## config.mk

```make
export PLATFORM = ihp-sg13g2
export DESIGN_NAME = hazard_unit_flat
export DESIGN_NICKNAME = d
export VERILOG_FILES = /design/src/rtl/hazard_unit_pkg.sv /design/src/rtl/hazard_unit_if.sv /design/src/rtl/hazard_unit_div_handshake_fsm.sv /design/src/rtl/hazard_unit.sv /design/src/flat_wrapper.sv
export SDC_FILE = /design/constraint.sdc
export NUM_CORES = 1
export LEC_CHECK = 0
export BUFFER_PORTS_ARGS = -buffer_cell sg13g2_buf_2
export CAP_MARGIN = 20
export CORE_MARGIN = 25
export CORE_UTILIZATION = 59
export CTS_CLUSTER_DIAMETER = 40
export DETAILED_ROUTE_END_ITERATION = 12
export PLACE_DENSITY_LB_ADDON = 0.1
export SLEW_MARGIN = 10
export SYNTH_ARGS = -nofsm -noshare
export SYNTH_HDL_FRONTEND = slang
export SYNTH_SLANG_ARGS = --single-unit
export TNS_END_PERCENT = 100
```

## constraint.sdc

```tcl
create_clock -name clk -period 2.88 [get_ports clk]
set_clock_uncertainty 0.1 [all_clocks]
set_input_delay 0.432 -clock clk [delete_from_list [all_inputs] [get_ports clk]]
set_output_delay 0.432 -clock clk [all_outputs]
set_load 0.02 [all_outputs]
```

## src/rtl/hazard_unit_pkg.sv

```systemverilog
// Shared definitions for the MIPS hazard unit: forwarding select codes,
// divide-handshake state encoding and the register-match helper.
package hazard_unit_pkg;

  typedef enum logic [1:0] {
    FWD_RF = 2'b00,
    FWD_W  = 2'b01,
    FWD_M  = 2'b10
  } fwdSel_t;

  typedef enum logic [1:0] {
    IDLE = 2'd0,
    BUSY = 2'd1,
    DONE = 2'd2
  } divState_t;

  // $zero is hard-wired, so it never participates in a hazard
  function automatic logic regHit(input logic [4:0] src, input logic [4:0] dst);
    return (src != 5'd0) && (src == dst);
  endfunction

endpackage

```

## src/rtl/hazard_unit_if.sv

```systemverilog
// Pipeline-facing bundle of the hazard unit: stage register indices and
// control bits in, stall/flush/forward selects and divider handshake out.
interface hazard_unit_if #(
  parameter int unsigned CNT_W = 32
);
  logic [4:0]       rsD, rtD, rsE, rtE;
  logic [4:0]       writeregE, writeregM, writeregW;
  logic             regwriteE, regwriteM, regwriteW;
  logic             memtoregE, memtoregM;
  logic             branchD;
  logic             divE;
  logic             div_ready;
  logic             div_start;
  logic             forwardAD, forwardBD;
  logic [1:0]       forwardAE, forwardBE;
  logic             stallF, stallD, stallE;
  logic             flushE, flushM;
  logic             div_timeout;
  logic [CNT_W-1:0] stall_cycles;

  modport master (
    output rsD, rtD, rsE, rtE, writeregE, writeregM, writeregW,
           regwriteE, regwriteM, regwriteW, memtoregE, memtoregM,
           branchD, divE, div_ready,
    input  div_start, forwardAD, forwardBD, forwardAE, forwardBE,
           stallF, stallD, stallE, flushE, flushM, div_timeout, stall_cycles
  );

  modport slave (
    input  rsD, rtD, rsE, rtE, writeregE, writeregM, writeregW,
           regwriteE, regwriteM, regwriteW, memtoregE, memtoregM,
           branchD, divE, div_ready,
    output div_start, forwardAD, forwardBD, forwardAE, forwardBE,
           stallF, stallD, stallE, flushE, flushM, div_timeout, stall_cycles
  );
endinterface

```

## src/rtl/hazard_unit_div_handshake_fsm.sv

```systemverilog
// Divide handshake: launches the iterative divider, holds the pipeline front
// while it runs, and flags a sticky timeout if it never answers.
module div_handshake_fsm
  import hazard_unit_pkg::*;
#(
  parameter int unsigned DIV_MAX_CYCLES = 40
) (
  input  logic clk,
  input  logic rst,
  input  logic divE,
  input  logic divReady,
  output logic divStart,
  output logic divStall,
  output logic divTimeout
);

  localparam int unsigned CW = $clog2(DIV_MAX_CYCLES) + 1;

  divState_t       state, stateNext;
  logic [CW-1:0]   busyCnt;
  logic            atLimit;

  assign atLimit = (busyCnt == CW'(DIV_MAX_CYCLES - 1));

  always_comb begin
    stateNext = state;
    divStart  = 1'b0;
    divStall  = 1'b0;
    unique case (state)
      IDLE: if (divE) begin
        divStart  = 1'b1;
        divStall  = 1'b1;
        stateNext = BUSY;
      end
      BUSY: begin
        divStall = 1'b1;
        if (divReady || atLimit) stateNext = DONE;
      end
      // divE is still high here; returning to IDLE without launching lets the divide retire
      DONE:    stateNext = IDLE;
      default: stateNext = IDLE;
    endcase
  end

  always_ff @(posedge clk) begin
    if (rst) begin
      state      <= IDLE;
      busyCnt    <= '0;
      divTimeout <= 1'b0;
    end else begin
      state <= stateNext;
      if (state == IDLE) begin
        busyCnt <= '0;
      end else if (state == BUSY) begin
        busyCnt <= busyCnt + CW'(1);
        if (atLimit && !divReady) divTimeout <= 1'b1;
      end
    end
  end

endmodule

```

## src/rtl/hazard_unit.sv

```systemverilog
// Hazard detection and forwarding for the 5-stage MIPS pipeline, including the
// divide freeze and a saturating count of front-end stall cycles.
module hazard_unit
  import hazard_unit_pkg::*;
#(
  parameter int unsigned DIV_MAX_CYCLES = 40,
  parameter int unsigned CNT_W          = 32
) (
  input  logic          clk,
  input  logic          rst,
  hazard_unit_if.slave  hz
);

  logic             divStall, divStartRaw;
  logic             lwStall, branchStall, stallAny;
  fwdSel_t          fwdAE, fwdBE;
  logic [CNT_W-1:0] stallCycles;

  div_handshake_fsm #(
    .DIV_MAX_CYCLES(DIV_MAX_CYCLES)
  ) uDivFsm (
    .clk        (clk),
    .rst        (rst),
    .divE       (hz.divE),
    .divReady   (hz.div_ready),
    .divStart   (divStartRaw),
    .divStall   (divStall),
    .divTimeout (hz.div_timeout)
  );

  always_comb begin
    fwdAE = FWD_RF;
    if (hz.regwriteM && regHit(hz.rsE, hz.writeregM))      fwdAE = FWD_M;
    else if (hz.regwriteW && regHit(hz.rsE, hz.writeregW)) fwdAE = FWD_W;
    fwdBE = FWD_RF;
    if (hz.regwriteM && regHit(hz.rtE, hz.writeregM))      fwdBE = FWD_M;
    else if (hz.regwriteW && regHit(hz.rtE, hz.writeregW)) fwdBE = FWD_W;
  end

  assign lwStall = hz.memtoregE && (regHit(hz.rsD, hz.rtE) || regHit(hz.rtD, hz.rtE));

  assign branchStall = hz.branchD &&
    ((hz.regwriteE && (regHit(hz.rsD, hz.writeregE) || regHit(hz.rtD, hz.writeregE))) ||
     (hz.memtoregM && (regHit(hz.rsD, hz.writeregM) || regHit(hz.rtD, hz.writeregM))));

  assign stallAny = !rst && (lwStall || branchStall || divStall);

  assign hz.stallF    = stallAny;
  assign hz.stallD    = stallAny;
  assign hz.stallE    = !rst && divStall;
  // a divide holds E in place, so a competing hazard must not bubble it away
  assign hz.flushE    = !rst && (lwStall || branchStall) && !divStall;
  assign hz.flushM    = !rst && divStall;
  assign hz.div_start = !rst && divStartRaw;
  assign hz.forwardAE = rst ? 2'b00 : fwdAE;
  assign hz.forwardBE = rst ? 2'b00 : fwdBE;
  assign hz.forwardAD = !rst && hz.regwriteM && regHit(hz.rsD, hz.writeregM);
  assign hz.forwardBD = !rst && hz.regwriteM && regHit(hz.rtD, hz.writeregM);

  always_ff @(posedge clk) begin
    if (rst)                                  stallCycles <= '0;
    else if (stallAny && stallCycles != '1)   stallCycles <= stallCycles + CNT_W'(1);
  end

  assign hz.stall_cycles = stallCycles;

endmodule

```

## src/flat_wrapper.sv

```systemverilog
// flat-port wrapper written by rule: the top's interface ports become plain ports
module hazard_unit_flat import hazard_unit_pkg::*;
#(
  parameter int unsigned DIV_MAX_CYCLES = 40,
  parameter int unsigned CNT_W          = 32
)
  (clk, rst, hz_rsD, hz_rtD, hz_rsE, hz_rtE, hz_writeregE, hz_writeregM, hz_writeregW, hz_regwriteE, hz_regwriteM, hz_regwriteW, hz_memtoregE, hz_memtoregM, hz_branchD, hz_divE, hz_div_ready, hz_div_start, hz_forwardAD, hz_forwardBD, hz_forwardAE, hz_forwardBE, hz_stallF, hz_stallD, hz_stallE, hz_flushE, hz_flushM, hz_div_timeout, hz_stall_cycles);
  hazard_unit_if #(.CNT_W(CNT_W)) hz_i ();
  input  logic clk;
  input  logic rst;
  input wire logic [$bits(hz_i.rsD)-1:0] hz_rsD;
  input wire logic [$bits(hz_i.rtD)-1:0] hz_rtD;
  input wire logic [$bits(hz_i.rsE)-1:0] hz_rsE;
  input wire logic [$bits(hz_i.rtE)-1:0] hz_rtE;
  input wire logic [$bits(hz_i.writeregE)-1:0] hz_writeregE;
  input wire logic [$bits(hz_i.writeregM)-1:0] hz_writeregM;
  input wire logic [$bits(hz_i.writeregW)-1:0] hz_writeregW;
  input wire logic [$bits(hz_i.regwriteE)-1:0] hz_regwriteE;
  input wire logic [$bits(hz_i.regwriteM)-1:0] hz_regwriteM;
  input wire logic [$bits(hz_i.regwriteW)-1:0] hz_regwriteW;
  input wire logic [$bits(hz_i.memtoregE)-1:0] hz_memtoregE;
  input wire logic [$bits(hz_i.memtoregM)-1:0] hz_memtoregM;
  input wire logic [$bits(hz_i.branchD)-1:0] hz_branchD;
  input wire logic [$bits(hz_i.divE)-1:0] hz_divE;
  input wire logic [$bits(hz_i.div_ready)-1:0] hz_div_ready;
  output wire logic [$bits(hz_i.div_start)-1:0] hz_div_start;
  output wire logic [$bits(hz_i.forwardAD)-1:0] hz_forwardAD;
  output wire logic [$bits(hz_i.forwardBD)-1:0] hz_forwardBD;
  output wire logic [$bits(hz_i.forwardAE)-1:0] hz_forwardAE;
  output wire logic [$bits(hz_i.forwardBE)-1:0] hz_forwardBE;
  output wire logic [$bits(hz_i.stallF)-1:0] hz_stallF;
  output wire logic [$bits(hz_i.stallD)-1:0] hz_stallD;
  output wire logic [$bits(hz_i.stallE)-1:0] hz_stallE;
  output wire logic [$bits(hz_i.flushE)-1:0] hz_flushE;
  output wire logic [$bits(hz_i.flushM)-1:0] hz_flushM;
  output wire logic [$bits(hz_i.div_timeout)-1:0] hz_div_timeout;
  output wire logic [$bits(hz_i.stall_cycles)-1:0] hz_stall_cycles;
  assign hz_i.rsD = hz_rsD;
  assign hz_i.rtD = hz_rtD;
  assign hz_i.rsE = hz_rsE;
  assign hz_i.rtE = hz_rtE;
  assign hz_i.writeregE = hz_writeregE;
  assign hz_i.writeregM = hz_writeregM;
  assign hz_i.writeregW = hz_writeregW;
  assign hz_i.regwriteE = hz_regwriteE;
  assign hz_i.regwriteM = hz_regwriteM;
  assign hz_i.regwriteW = hz_regwriteW;
  assign hz_i.memtoregE = hz_memtoregE;
  assign hz_i.memtoregM = hz_memtoregM;
  assign hz_i.branchD = hz_branchD;
  assign hz_i.divE = hz_divE;
  assign hz_i.div_ready = hz_div_ready;
  assign hz_div_start = hz_i.div_start;
  assign hz_forwardAD = hz_i.forwardAD;
  assign hz_forwardBD = hz_i.forwardBD;
  assign hz_forwardAE = hz_i.forwardAE;
  assign hz_forwardBE = hz_i.forwardBE;
  assign hz_stallF = hz_i.stallF;
  assign hz_stallD = hz_i.stallD;
  assign hz_stallE = hz_i.stallE;
  assign hz_flushE = hz_i.flushE;
  assign hz_flushM = hz_i.flushM;
  assign hz_div_timeout = hz_i.div_timeout;
  assign hz_stall_cycles = hz_i.stall_cycles;
  hazard_unit #(.DIV_MAX_CYCLES(DIV_MAX_CYCLES), .CNT_W(CNT_W)) u_core (.clk(clk), .rst(rst), .hz(hz_i));
endmodule
```

==> results of run 1 <==
## cells in the final DEF (no fill, tap or decap), drive strengths merged, types with 3 or more instances in the layout
| cell type | count |
|---|---|
| a21oi | 22 |
| nand4 | 19 |
| nor2b | 22 |
| nor2 | 38 |
| or4 | 6 |
| and3 | 5 |
| and2 | 9 |
| o21ai | 21 |
| a21o | 3 |
| nor4 | 18 |
| buf | 118 |
| nor3 | 14 |
| and4 | 10 |
| dfrbpq | 42 |
| nand3 | 19 |
| tiehi | 42 |
| inv | 14 |
| or2 | 4 |
| mux2 | 12 |
| nand2b | 5 |
| nand2 | 14 |
| or3 | 9 |
| xnor2 | 34 |
| xor2 | 17 |
## worst paths after layout
| check | end | cells past startpoint | from |
|---|---|---|---|
| hold / removal | u_core.uDivFsm.divTimeout | 2 | u_core.uDivFsm.divTimeout |
| setup / recovery | hz_stallD | 8 | hz_rsD[1] |
| setup reg to reg | u_core.hz.stall_cycles[16] | 9 | u_core.hz.stall_cycles[1] |
| hold reg to reg | u_core.uDivFsm.divTimeout | 2 | u_core.uDivFsm.divTimeout |
## worst max-delay path: stages
cell	delay, ns
sg13g2_buf_2	0.09
sg13g2_nor4_1	0.25
sg13g2_a221oi_1	0.16
sg13g2_nand4_1	0.10
sg13g2_a21o_1	0.15
sg13g2_and4_1	0.23
sg13g2_nor2_1	0.08
sg13g2_buf_2	0.11
## where the power goes
| part | switching, mW | internal (mW) | total, mW |
|---|---|---|---|
| clock network | 0.136 | 0.121 | 0.258 |
| registers | 0.00444 | 0.794 | 0.798 |
| logic | 0.0878 | 0.0629 | 0.151 |
## final cells by class
| type | count | area share [%] |
|---|---|---|
| Multi-Input combinational cell | 303 | 48.2 |
| Sequential cell | 42 | 30.3 |
| Timing Repair Buffer | 109 | 14.0 |
| Tie cell | 42 | 4.48 |
| Clock buffer | 9 | 1.92 |
| Inverter | 8 | 0.641 |
| Clock inverter | 6 | 0.480 |
## flip-flops by register name, indices dropped and copies added, names as in the netlist
| signal | cells |
|---|---|
| u_core.hz.stall_cycles | 32 |
| u_core.uDivFsm.divTimeout | 1 |
| u_core.uDivFsm.busyCnt | 7 |
| u_core.uDivFsm.state | 2 |
## metal layers
metal	up-vias	track usage, %
Metal1	1596	-
Metal3	47	12.2
Metal4	0	0.189
Metal2	1310	20.5
Metal5	-	0
## kinds of logic after synthesis
kind of cell | after synthesis
other | 1
AND/OR/NAND/NOR | 193
multiplexers | 12
buffers and inverters | 39
flip-flops | 42
XOR/XNOR | 51
AO/OA/AOI/OAI | 47
==> flow_metrics.env, run 1 <==
export IMPL_run_status="finished clean"
export IMPL_dp_worst_setup_slack_ns=0.691
export IMPL_die_area_um2=21900
export IMPL_postLayoutSetupSlackWorst_ns=0.752
export IMPL_cts_made_buffers=9
export IMPL_design_core_area_um2=9210
export IMPL_cellLeakagePower_nw=182
export IMPL_worst_hold_slack_ns=0.190
export IMPL_detail_route_vias_per_cell=5.69
export IMPL_start_util_pct=61.6
export IMPL_synth_xor_area_share_pct=13.0
export IMPL_cp_start_kind="input port"
export IMPL_synth_compound_area_share_pct=7.80
export IMPL_floorplan_tapcells=0
export IMPL_die_h_um=148
export IMPL_cts_sinks=42
export IMPL_ioPinCount=90
export IMPL_cts_htree_levels=3
export IMPL_sequential_cell_area_um2=2060
export IMPL_setup_viol_count_final=0
export IMPL_synth_area_leaders="sg13g2_dfrbpq_1, sg13g2_xnor2_1, sg13g2_nor2_1"
export IMPL_postCtsHoldBufs=0
export IMPL_total_power_mw=1.21
export IMPL_synth_yosys_seq_area_share_pct=36.3
export IMPL_synth_most_common_cell="sg13g2_dfrbpq_1"
export IMPL_largest_family_of_logic_cells_by_synthesized_area="simple AND/OR/NAND/NOR gates"
export IMPL_yosysTopAreaCellShare_pct=36.3
export IMPL_clkSlewWorstSetupHoldPaths_ns=0.04
export IMPL_pin_count_of_the_biggest_net_entering_global_routing=9
export IMPL_drv_fanout=0
export IMPL_port_buffers=89
export IMPL_detailroute_wirelength_metal4_um=278
export IMPL_clkLatencyLatePin_ns=0.23
export IMPL_fill_cells=457
export IMPL_n_antenna_cell=0
export IMPL_timing_critical_path_fanout_max=5
export IMPL_initialDrtViolationCount=229
export IMPL_layout_area_overhead_vs_synth_pct=19.8
export IMPL_placement_rows=25
export IMPL_vias=2953
export IMPL_post_synth_mux_area_share_pct=3.84
export IMPL_area_used_by_multi_input_combinational_logic_um2=3280
export IMPL_clk_root_buffer_cell="sg13g2_buf_4"
export IMPL_count_of_distinct_cell_types_in_the_synthesized_netlist=31
export IMPL_layout_core_utilization_pct=73.8
export IMPL_dr_pass1_iters=4
export IMPL_finalCriticalPeriod_ns=2.13
export IMPL_layout_drive_gt1_share_pct=19.3
export IMPL_gr_total_overflow=0
export IMPL_synth_main_ff_cell="sg13g2_dfrbpq_1"
export IMPL_max_vdd_ir_drop_v=0.00206
export IMPL_instances_no_fill=519
export IMPL_placed_cell_area_um2=6640
export IMPL_hold_violations=0
export IMPL_grt_total_usage_pct=7.99
export IMPL_grt_first_pass_wirelength_mm=19.8
export IMPL_finalNetCount=560
export IMPL_via_count_of_the_first_global_routing_pass=3069
export IMPL_finalSetupTns_ns=0
export IMPL_gp_congestion=0.528
export IMPL_detail_route_wl_per_cell_um=24.0
export IMPL_final_max_slew_viol_count=0
export IMPL_hold_path_class="reg -> reg"
export IMPL_cts_setup_buffers=0
export IMPL_yosysWarnings=1
export IMPL_grt_antenna_before_repair=0
export IMPL_tritoncts="done"
export IMPL_synthTopCellsByCount="sg13g2_dfrbpq_1, sg13g2_nor2_1, sg13g2_xnor2_1, sg13g2_a21oi_1, sg13g2_nor2b_1"
export IMPL_synth_seq_cells=42
export IMPL_fin_crit_sh_pct=73.9
export IMPL_crit_required_ns=2.35
export IMPL_postCtsResizedCells=0
export IMPL_postSynthCellCount=385
export IMPL_worstSetupEndpointType="output pin"
export IMPL_worst_pin_slew_ns=0.483
export IMPL_maxSlewHeadroom_pct=80.7
export IMPL_layout_cell_area_non_filler_um2=6800
export IMPL_maxCapViolCount=0
export IMPL_timing_fmax_mhz=470
export IMPL_antenna_violating_nets_post_route=0
export IMPL_setup_repair_after_global_routing_missed_its_margin="no"
export IMPL_powerDensity_nw_per_um2=177
export IMPL_worstPathArrival_ns=1.60
export IMPL_critPathKind="in -> out"
export IMPL_hpwl_mm=10.4
export IMPL_wl_metal2_mm=6.90
export IMPL_netlist_top_cell_by_area="sg13g2_dfrbpq_1"
export IMPL_synth_area_um2=5680
export IMPL_ctsLongestPathBuffers=2
export IMPL_metal3_wirelength_mm=5.28
export IMPL_drt_wl_total_mm=12.5
export IMPL_slack_of_the_worst_reg_to_reg_path_ns=0.92
export IMPL_dp_cells=504
export IMPL_synth_simple_area_share_pct=33.1
export IMPL_drcViolationCount=0
export IMPL_highest_signal_layer="Metal4"
export IMPL_horizontal_extent_of_the_die_um=148
export IMPL_avgSynthCellArea_um2=14.7
No activity file was read; power rests on OpenSTA's default activity.
==> run 2: changes to the inputs <==
- CORE_UTILIZATION: 59 -> 55
- clock period: 2.88 -> 2 ns (I/O delays scaled with it)
==> flow_metrics.env, run 2 (synthesis gave the netlist of run 1 again) <==
export IMPL_tritoncts="done"
export IMPL_layout_cells_most_common="sg13g2_buf_2"
export IMPL_clkSlewWorstSetupHoldPaths_ns=0.05
export IMPL_drv_fanout=0
export IMPL_layout_area_overhead_vs_synth_pct=21.0
export IMPL_drcViolationCount=0
export IMPL_hold_path_class="in -> reg"
export IMPL_worstPathArrival_ns=1.55
export IMPL_initialDrtViolationCount=257
export IMPL_cp_cell_sequence="buf_2 -> nor4_1 -> nor2b_2 -> or4_1 -> a21o_1 -> and4_2 -> buf_2 -> nor2_1 -> buf_2"
export IMPL_timing_critical_path_fanout_max=8
export IMPL_drt_wl_total_mm=12.6
export IMPL_largest_register_ff_count=32
export IMPL_clock_power_share_pct=21.3
export IMPL_crit_required_ns=1.60
export IMPL_placement_rows=26
export IMPL_maxSlewHeadroom_pct=89.5
export IMPL_postLayoutSetupSlackWorst_ns=0.0527
export IMPL_ctsLongestPathBuffers=2
export IMPL_final_max_slew_viol_count=0
export IMPL_port_buffers=89
export IMPL_gp_congestion=0.523
export IMPL_finalCriticalPeriod_ns=1.95
export IMPL_placed_cell_area_um2=6690
export IMPL_net_switching_power_mw=0.330
export IMPL_grt_total_usage_pct=7.29
export IMPL_hold_violations=0
export IMPL_sequential_cell_area_um2=2060
export IMPL_start_util_pct=57.3
export IMPL_comb_power_share_pct=12.8
export IMPL_worst_path_max_stage_delay_ns=0.23
export IMPL_dp_worst_setup_slack_ns=0.0213
export IMPL_area_used_by_multi_input_combinational_logic_um2=3280
export IMPL_cp_start_kind="input port"
export IMPL_crit_path_top_delay_cell="sg13g2_and4_2"
export IMPL_worst_hold_slack_ns=0.140
export IMPL_n_antenna_cell=0
export IMPL_layout_core_utilization_pct=69.3
export IMPL_critical_path_top_delay_family="simple AND/OR/NAND/NOR gates"
export IMPL_fill_cells=505
export IMPL_die_area_um2=23000
export IMPL_p_int_mw=1.41
export IMPL_postCtsHoldBufs=0
export IMPL_worstSetupEndpointType="output pin"
export IMPL_powerDensity_nw_per_um2=254
export IMPL_pin_count_of_the_biggest_net_entering_global_routing=9
export IMPL_cp_buffers_inverters=3
export IMPL_design_core_area_um2=9910
export IMPL_critPathKind="in -> out"
export IMPL_grt_antenna_before_repair=0
export IMPL_detail_route_wl_per_cell_um=24.0
export IMPL_cts_made_buffers=9
export IMPL_timing_fmax_mhz=514
export IMPL_cts_sinks=42
export IMPL_layout_drive_gt1_share_pct=19.8
export IMPL_setup_viol_count_final=0
export IMPL_clkLatencyLatePin_ns=0.23
export IMPL_ioPinCount=90
export IMPL_run_status="finished clean"
export IMPL_vias=2992
export IMPL_detail_route_vias_per_cell=5.70
export IMPL_share_seq_of_total_power_pct=65.9
export IMPL_horizontal_extent_of_the_die_um=152
export IMPL_antenna_violating_nets_post_route=0
export IMPL_fraction_of_power_spent_switching_nets_pct=18.9
export IMPL_maxCapViolCount=0
export IMPL_max_vdd_ir_drop_v=0.00240
export IMPL_cts_htree_levels=3
export IMPL_via_count_of_the_first_global_routing_pass=3028
export IMPL_grt_first_pass_wirelength_mm=19.8
export IMPL_hpwl_mm=10.4
export IMPL_layout_cell_area_non_filler_um2=6870
export IMPL_floorplan_tapcells=0
export IMPL_most_common_layout_cells="sg13g2_buf_2, sg13g2_dfrbpq_1, sg13g2_tiehi"
export IMPL_fin_crit_sh_pct=97.4
export IMPL_die_h_um=152
export IMPL_finalNetCount=566
export IMPL_cellLeakagePower_nw=220
export IMPL_clk_root_buffer_cell="sg13g2_buf_4"
export IMPL_gr_total_overflow=0
export IMPL_critical_path_most_common_cell="sg13g2_buf_2"
export IMPL_worst_pin_slew_ns=0.263
export IMPL_dr_pass1_iters=4
-- run 2: routing by layer --
layer   vias up  wire, um  GRT usage [%]
Metal3       61      5170           10.6
Metal2     1319      7070           19.4
Metal4        0       341          0.116
Metal1     1612         -              -
Metal5        -         0              0
-- run 2: repair_timing --
action                     in CTS  in global routing
gates resized for setup         0                  2
setup buffers                   0                  1
setup endpoints to repair       0                  2
-- run 2: through the flow --
step | TNS (ns) | power (mW) | cells
6_report | 0 | 1.74 | 525
5_1_grt | -0.0572 | 1.81 | 525
4_1_cts | 0 | 1.75 | 524
3_5_place_dp | 0 | 1.38 | 509
3_3_place_gp | 0 | 1.38 | 509
2_1_floorplan | 0 | 1.30 | 426
-- run 2: power by group through the flow --
stage,clock [mW],sequential [mW],combinational [mW]
2_1_floorplan,0,1.16,0.137
3_3_place_gp,0,1.16,0.214
3_5_place_dp,0,1.16,0.219
4_1_cts,0.384,1.15,0.220
5_1_grt,0.411,1.15,0.246
6_report,0.372,1.15,0.224
-- run 2: cell type report --
cell class / count / area share [%]
inverter: 8 / 0.634
timing repair buffer: 115 / 14.8
tie: 42 / 4.44
clock inverter: 6 / 0.476
clock buffer: 9 / 1.90
multi-input combinational: 303 / 47.8
sequential: 42 / 30.0
-- run 2: final timing paths --
| path | startpoint | end | slack, ns | depth (start not counted) |
|---|---|---|---|---|
| worst min register to register | u_core.uDivFsm.divTimeout | u_core.uDivFsm.divTimeout | 0.20 | 2 |
| worst max-delay path | hz_rtD[2] | hz_stallD | 0.05 | 9 |
| worst min-delay path | rst | u_core.hz.stall_cycles[21] | 0.14 | 2 |
| worst max register to register | u_core.hz.stall_cycles[9] | u_core.hz.stall_cycles[21] | 0.28 | 7 |
-- run 2: worst register-to-register path: stages (launching register included) --
cell and delay (ns):
sg13g2_dfrbpq_1 0.23, sg13g2_and4_1 0.25, sg13g2_and4_1 0.23, sg13g2_and4_1 0.19
sg13g2_buf_1 0.16, sg13g2_nand4_1 0.19, sg13g2_or3_1 0.17, sg13g2_a21oi_1 0.08
